`config.mk`:
```
export PLATFORM = ihp-sg13g2
export DESIGN_NAME = minhash_proj_top
export DESIGN_NICKNAME = d
export VERILOG_FILES = /design/src/rtl/minhash_proj_top.sv
export SDC_FILE = /design/constraint.sdc
export NUM_CORES = 1
export LEC_CHECK = 0
export BUFFER_PORTS_ARGS = -buffer_cell sg13g2_buf_2
export CAP_MARGIN = 20
export CORE_MARGIN = 20
export CORE_UTILIZATION = 45
export DETAILED_ROUTE_END_ITERATION = 8
export PLACE_DENSITY = 0.78
export SYNTH_ARGS = -nofsm -noshare
export SYNTH_HDL_FRONTEND = slang
export SYNTH_SLANG_ARGS = --single-unit
```
`constraint.sdc`:
```
create_clock -name clk -period 2.4 [get_ports clk]
set_input_delay 0.12 -clock clk [delete_from_list [all_inputs] [get_ports clk]]
set_output_delay 0.12 -clock clk [all_outputs]
set_load 0.02 [all_outputs]
```
`src/rtl/minhash_proj_top.sv`:
```
// MinHash fragment extender: serializes one packed word of 2-bit bases into one-hot parts.
// Optional build macro PROJ_TOP_REVCOMP_EN emits each part as its reverse complement.

package proj_pkg;
    localparam int BASE_LEN                      = 32;
    localparam int PART_BASES                    = 4;
    localparam int EXTENDER_OUT_PART_LEN_ONE_HOT = 4 * PART_BASES;
endpackage

module minhash_proj_top #(
    parameter int BASE_LEN                      = proj_pkg::BASE_LEN,
    parameter int PART_BASES                    = proj_pkg::PART_BASES,
    parameter int EXTENDER_OUT_PART_LEN_ONE_HOT = proj_pkg::EXTENDER_OUT_PART_LEN_ONE_HOT
) (
    input  logic                                     clk,
    input  logic                                     rst_n,
    input  logic [BASE_LEN-1:0]                      in_data,
    output logic [EXTENDER_OUT_PART_LEN_ONE_HOT-1:0] out_fragment,
    output logic                                     out_wait
);
    localparam int NUM_PARTS = BASE_LEN / (2 * PART_BASES);
    localparam int SEG_W     = 2 * PART_BASES;
    localparam int OUT_W     = EXTENDER_OUT_PART_LEN_ONE_HOT;
    localparam int PART_W    = (NUM_PARTS > 1) ? $clog2(NUM_PARTS) : 1;
    localparam logic [PART_W-1:0] LAST_PART = PART_W'(NUM_PARTS - 1);

    logic [BASE_LEN-1:0] word_q, word_d;
    logic [PART_W-1:0]   part_q, part_d;
    logic                busy_q, busy_d;
    logic [OUT_W-1:0]    frag_q, frag_d;

    // Packed view of the held word, one element per part.
    logic [NUM_PARTS-1:0][SEG_W-1:0] word_parts;
    assign word_parts = word_q;

    function automatic logic [OUT_W-1:0] encode_part(input logic [SEG_W-1:0] seg);
        logic [3:0] nib;
        encode_part = '0;
        for (int j = 0; j < PART_BASES; j++) begin
            nib = 4'b0001 << seg[2*j +: 2];
`ifdef PROJ_TOP_REVCOMP_EN
            // Complement swaps A<->T and C<->G, i.e. bit-reverses the one-hot nibble.
            encode_part[4*(PART_BASES-1-j) +: 4] = {nib[0], nib[1], nib[2], nib[3]};
`else
            encode_part[4*j +: 4] = nib;
`endif
        end
    endfunction

    always_comb begin
        // NOTE: every combinational output gets a default first so no path infers a latch.
        word_d = word_q;
        part_d = part_q;
        busy_d = busy_q;
        frag_d = frag_q;
        if (!busy_q) begin
            word_d = in_data;
            frag_d = encode_part(in_data[SEG_W-1:0]);
            if (NUM_PARTS > 1) begin
                part_d = PART_W'(1);
                busy_d = 1'b1;
            end
        end else begin
            frag_d = encode_part(word_parts[part_q]);
            if (part_q == LAST_PART) begin
                part_d = '0;
                busy_d = 1'b0;
            end else begin
                part_d = part_q + PART_W'(1);
            end
        end
    end

    // NOTE: state registers use non-blocking assignments so all flops update together.
    always_ff @(posedge clk or negedge rst_n) begin
        if (!rst_n) begin
            word_q <= '0;
            part_q <= '0;
            busy_q <= 1'b0;
            frag_q <= '0;
        end else begin
            word_q <= word_d;
            part_q <= part_d;
            busy_q <= busy_d;
            frag_q <= frag_d;
        end
    end

    assign out_fragment = frag_q;
    assign out_wait     = busy_q;

endmodule

```
==> metrics.cfg, run 1 <==
[placed_design]
numPortBuffers = 50
placed_area_mm2 = 0.00446
dp_hpwl_um = 5230
gp_congestion = 0.530

[die]
die_w_um = 134
coreArea_mm2 = 0.00849
std_cell_rows = 24
nWellTaps = 0
die_h_um = 134
die-area_mm2 = 0.0179
ioPinCount = 51
start_util_pct = 46.8

[setup_path]
slowest_delay_ps = 330
crit_start = part_q[0]
critPathLaunchType = flop
crit_path_end_kind = flop
worst-setup-path-type = reg -> reg
required_ps = 2500
reg2reg_from = part_q[0]
cp_slowest_cell = mux4_1
critical_path_arrival_ps = 1350
worstPathMaxFanout = 7
path_cells = buf_1, mux4_1, nand3b_1, o21ai_1

[sta]
slew_viol_final = 0
finalCritPeriodShare_pct = 52.2
final.setup_skew_ps = 4.59
grt_setup_unrepaired = false
fmax_mhz = 799
finalHoldViolCount = 0
min_period_ps = 1250
slew_headroom_pct = 89.8
finalSetupViolCount = 0
drv_fanout = 0
fin_tns_setup_ps = 0
worstMarginPinSlew_ps = 257

[detailed_routing]
wl_metal3_um = 2900
num_vias = 1418
drtIter0Drc = 80
drt-wirelength-per-cell_um = 27.8
drt-metal2-wl_um = 3630
via_per_inst = 6.01
metal4_length_um = 31
drt_wl_total_um = 6560
ant_nets = 0
drc = 0
detail_route.first_pass.iterations = 4

[global_routing]
antenna_found_initial = 0
grt_pass1_vias = 1479
grt_max_degree = 9
grt.total_usage_pct = 5.31
grt_pass1_wl_um = 10000
gr-total-overflow = 0

[yosys]
yosysMostFrequentCell = dfrbpq_1
yosys_warnings = 1
yosysTopAreaCellShare_pct = 62.9
synth_area_per_cell_um2 = 24.8
yosysSeqAreaShare_pct = 62.9
synth.area.top_cells = dfrbpq_1, mux2_1, mux4_1
ys_ff_latch = 51
synthTopCellsByCount = dfrbpq_1, mux2_1, o21ai_1
yosysUniqueCellTypes = 18
synth_cells = 160
syn_area_mm2 = 0.00397
synth_fp_nets = 194
synthFlopType = dfrbpq_1
yosysTopAreaCell = dfrbpq_1

[clocking]
hold_buffers = 0
cts_sinks = 51
post-cts-setup-buffers = 0
cts_resized = 0
ctsRootBufferMaster = buf_4
cts_max_level = 3
clk_latency_ps = 230
tritoncts = done
clkTransAtPathRegs_ps = 50
clock_path_buffers = 2
numCtsBuffers = 9

[min_path]
hold_class = in -> reg
min_from = in_data[7]

[final_layout]
final_cell_area_mm2 = 0.00462
nets = 267
insertedDiodeCount = 0
drive_gt1_share_pct = 25.0
synthToLayoutAreaGrowth_pct = 16.2

[power]
powerDensity_mw_per_mm2 = 344
leakagePower_nw = 273
vdd_drop_max_uv = 1800

[job]
max_cap_violations = 0

[run_status]
outcome = complete, no violations

==> cells in the final DEF, fill, tap and decap left out, drive strengths merged <==
master  count
or2         4
nor2        8
mux4        8
nand2      13
mux2       24
and2        1
nand3b      8
nand3       5
o21ai      16
a21o        4
nand2b      4
xor2        1
inv         9
buf        80
dfrbpq     51
==> state kept, by name, summed over array words and instances, names as in the netlist <==
signal,cells
out_fragment,16
out_wait,1
part_q,2
word_parts,32
==> critical path: cells and delay by family, from the launching register on <==
family,cells,cell delay (ps)
AO/OA/AOI/OAI,1,60
buffers and inverters,1,290
flip-flops,1,320
multiplexers,1,330
AND/OR/NAND/NOR,1,130
==> per-layer routing <==
metal | vias to the layer above | GRT usage [%] | part of all wire [%]
Metal4 | 0 | 0 | 0.47
Metal2 | 645 | 14.0 | 55
Metal1 | 760 | - | -
Metal5 | - | 0 | 0
Metal3 | 13 | 7.97 | 44
==> through the flow <==
| step | utilization [%] | setup slack [ps] | instances | total power [mW] | hold slack, ps |
|---|---|---|---|---|---|
| final | 54.4 | 1150 | 236 | 1.59 | 40.5 |
| after global routing | 54.4 | 1090 | 236 | 1.63 | 29.7 |
| after CTS | 54.4 | 1150 | 236 | 1.60 | 31.9 |
| after detailed placement | 52.5 | 1170 | 222 | 1.27 | 282 |
| after global placement | 52.5 | 1200 | 222 | 1.27 | 279 |
| after floorplan | - | 1540 | 160 | 1.22 | 202 |
==> cell families (layout without fill, tap and decap cells) <==
kind of cell	Yosys count	in the layout	synth area share, %
compound gates	20	20	4.93
xor+xnor	1	1	0.365
buf+inv	13	89	3.56
flops	51	51	62.9
mux	32	32	18.6
simple gates	43	43	9.59
==> power breakdown <==
group	total [mW]	internal, mW	switching, mW
Combinational	0.0856	0.0444	0.0412
Sequential	1.17	1.16	0.0118
Clock	0.327	0.144	0.182
Total	1.59	1.35	0.235
==> final cells by class <==
cell class	count	area (µm²)
Clock inverter	5	27.2
Timing Repair Buffer	71	606
Multi-Input combinational cell	96	1330
Fill cell	449	3880
Sequential cell	51	2500
Clock buffer	9	131
Inverter	4	21.8
==> worst paths after layout <==
| path | endpoint | slack, ps | depth (start not counted) |
|---|---|---|---|
| min in group asynchronous | out_fragment[15] | 90 | 1 |
| max | out_fragment[5] | 1150 | 4 |
| min reg2reg | word_parts[3] | 300 | 2 |
| min | out_fragment[13] | 40 | 2 |
| max reg2reg | out_fragment[5] | 1150 | 4 |
| max in group asynchronous | out_fragment[5] | 1650 | 4 |
No activity file was read; power rests on OpenSTA's default activity.
==> inputs of run 2 (changes only) <==
- ABC_AREA: default -> 1
- clock period: 2.4 -> 1.2 ns (I/O delays scaled with it)
==> run 2 against run 1 <==
Register-to-register slack got worse by 940 ps; count of clock-buffer cells in the layout did not move; core utilization fell by 0.86 points; area after synthesis rose by 8.6%; clock skew barely moved; combinational power rose by 120%; sequential power rose by 100%; hold slack got worse by 24 ps; critical path depth fell by 1; via count rose by 14%; highest routed layer unchanged.
==> metrics.cfg, run 2 <==
[yosys]
synth.area.top_cells = dfrbpq_1, mux2_1, nor2_1  ; was dfrbpq_1, mux2_1, mux4_1
syn_area_mm2 = 0.00431  ; was 0.00397 mm²
yosysSeqAreaShare_pct = 57.9  ; was 62.9%
synthFlopType = dfrbpq_1  ; unchanged
yosysTopAreaCellShare_pct = 57.9  ; was 62.9%
synth_fp_nets = 265  ; was 194
synth_cells = 231  ; was 160
synth_area_per_cell_um2 = 18.7  ; was 24.8 µm²
ys_ff_latch = 51  ; unchanged
yosysUniqueCellTypes = 21  ; was 18
yosysTopAreaCell = dfrbpq_1  ; unchanged
yosysMostFrequentCell = dfrbpq_1  ; unchanged
yosys_warnings = 1  ; unchanged
synthTopCellsByCount = dfrbpq_1, nor2_1, nand2_1  ; was dfrbpq_1, mux2_1, o21ai_1

[final_layout]
final_cell_area_mm2 = 0.00493  ; was 0.00462 mm²
post-route-util_pct = 53.5  ; was 54.4%
n_fill_cell = 504  ; was 449
final_common_cell = buf_2  ; was dfrbpq_1
nets = 338  ; was 267
final_cell_mix = buf_2, dfrbpq_1, nor2_1, nand2_1, inv_1  ; was dfrbpq_1, buf_2, mux2_1, buf_1, o21ai_1
insertedDiodeCount = 0  ; unchanged
drive_gt1_share_pct = 29.3  ; was 25.0%
synthToLayoutAreaGrowth_pct = 14.2  ; was 16.2%
fin_cells = 307  ; was 236
largest_register_ffs = 32  ; unchanged

[detailed_routing]
detail_route.first_pass.iterations = 4  ; unchanged
drt-wirelength-per-cell_um = 21.8  ; was 27.8 µm
drc = 0  ; unchanged
num_vias = 1620  ; was 1418
via_per_inst = 5.28  ; was 6.01
drtIter0Drc = 49  ; was 80
ant_nets = 0  ; unchanged
drt_wl_total_um = 6680  ; was 6560 µm

[global_routing]
grt_max_degree = 9  ; unchanged
grt_use_metal2_pct = 11.4  ; was 14.0%
grt_pass1_vias = 1728  ; was 1479
antenna_found_initial = 0  ; unchanged
busiest_layer = Metal2  ; unchanged
grt.total_usage_pct = 4.88  ; was 5.31%
gr-total-overflow = 0  ; unchanged
metal3_usage_pct = 8.43  ; was 7.97%
grt_pass1_wl_um = 10400  ; was 10000 µm
metal4_usage_pct = 0  ; unchanged

[placed_design]
numPortBuffers = 50  ; unchanged
placed_area_mm2 = 0.00474  ; was 0.00446 mm²
dp_hpwl_um = 5410  ; was 5230 µm
gp_congestion = 0.528  ; was 0.530
dp_cells = 291  ; was 222

[setup_path]
ff2ff_setup_slack_ps = 210  ; was 1150 ps
reg2reg_from = part_q[1]  ; was part_q[0]
critical_path_arrival_ps = 970  ; was 1350 ps
critPathLaunchType = flop  ; unchanged
reg2reg_to = out_fragment[8]  ; was out_fragment[5]
worstPathMaxFanout = 8  ; was 7
worst-setup-path-type = reg -> out  ; was reg -> reg
crit_path_end_kind = output pin  ; was flop
reg2regPathDepth = 8  ; was 4
required_ps = 1140  ; was 2500 ps

[power]
vdd_drop_max_uv = 11700  ; was 1800 µV
total_power_mw = 3.17  ; was 1.59 mW
leakagePower_nw = 300  ; was 273 nW
powerDensity_mw_per_mm2 = 643  ; was 344 mW/mm²

[sta]
worstMarginPinSlew_ps = 222  ; was 257 ps
finalCritPeriodShare_pct = 85.7
fmax_mhz = 972
drv_fanout = 0  ; unchanged
finalHoldViolCount = 0  ; unchanged
finalSetupViolCount = 0  ; unchanged
slew_headroom_pct = 91.1  ; was 89.8%
grt_setup_unrepaired = false  ; unchanged
fin_tns_setup_ps = 0  ; unchanged
min_period_ps = 1030
slew_viol_final = 0  ; unchanged
final.setup_skew_ps = 4.45  ; was 4.59 ps

[die]
ioPinCount = 51  ; unchanged
std_cell_rows = 25  ; was 24
start_util_pct = 46.9  ; was 46.8%
die_w_um = 138  ; was 134 µm
die_h_um = 138  ; was 134 µm
nWellTaps = 0  ; unchanged
coreArea_mm2 = 0.00921  ; was 0.00849 mm²
die-area_mm2 = 0.0190  ; was 0.0179 mm²

[min_path]
min_from = in_data[8]  ; was in_data[7]
holdPathStages = 3  ; was 2
hold_class = in -> reg  ; unchanged
holdPathEnd = word_parts[8]  ; was out_fragment[13]

[clocking]
cts_sinks = 51  ; unchanged
tritoncts = done  ; unchanged
clkTransAtPathRegs_ps = 50  ; about the same
ctsRootBufferMaster = buf_4  ; unchanged
cts_max_level = 3  ; unchanged
clock_path_buffers = 2  ; unchanged
clk_latency_ps = 230  ; about the same
numCtsBuffers = 9  ; unchanged

[run_status]
outcome = complete, no violations  ; unchanged

[job]
max_cap_violations = 0  ; unchanged

run 2: cell types whose count changed after synthesis, sizes merged, moves of 12 or more:
cell   change
nor2      +29
nand2     +35
nor2b     +16
a21oi     +12
o21ai     -12
inv       +16
run 2: layout make-up:
class / instances / area [µm²] / area share [%]
inverters: 20 / 123 / 2.50
multi-input cells: 150 / 1500 / 30.5
clock buffers: 9 / 131 / 2.65
repair buffers: 72 / 642 / 13.0
clock inverters: 5 / 27.2 / 0.552
flip-flops and latches: 51 / 2500 / 50.7
run 2: cell families (layout without fill, tap and decap cells):
family | Yosys count | count (layout) | synth area share, %
and+or+nand+nor | 110 | 110 | 21.4
buffers and inverters | 30 | 106 | 7.23
muxes | 20 | 20 | 8.41
AOI/OAI and AO/OA | 20 | 20 | 5.05
DFF | 51 | 51 | 57.9
run 2: how the worst max path moves through the flow:
stage,start,end,slack [ps],cells past startpoint
6_report,out_wait,out_wait,170,3
5_1_grt,out_wait,out_wait,70,3
4_1_cts,out_wait,out_wait,160,3
3_5_place_dp,out_wait,word_parts[14],240,4
3_3_place_gp,part_q[0],out_fragment[7],210,7
2_1_floorplan,out_wait,out_fragment[11],390,7
run 2: metal layers:
layer / up-vias / part of all wire, % / wire length (µm)
Metal5: - / 0 / 0
Metal4: 0 / 0.33 / 22
Metal3: 6 / 49 / 3280
Metal2: 698 / 51 / 3380
Metal1: 916 / - / -
run 2: worst max-delay path, stage by stage (launching register included):
cell	delay, ps
dfrbpq_1	200
buf_1	190
buf_1	200
buf_2	140
run 2: what timing repair did:
item / 4_1_cts / 5_1_grt
setup buffers: 0 / 0
resized for setup: 0 / 0
endpoints found under the setup margin: 0 / 0
endpoints found under the hold margin: 1 / 1
hold buffers: 1 / 1
run 2: where the power goes:
part | total, mW | internal [mW] | switching, mW
registers | 2.34 | 2.32 | 0.0194
logic | 0.188 | 0.101 | 0.0872
clock network | 0.636 | 0.289 | 0.347
run 2: stage by stage:
stage                     setup WS, ps  hold slack, ps
after global routing              68.9            3.16
after detailed placement           236             244
after global placement             214             240
after floorplan                    394             157
final                              171            16.2
after CTS                          162            5.42
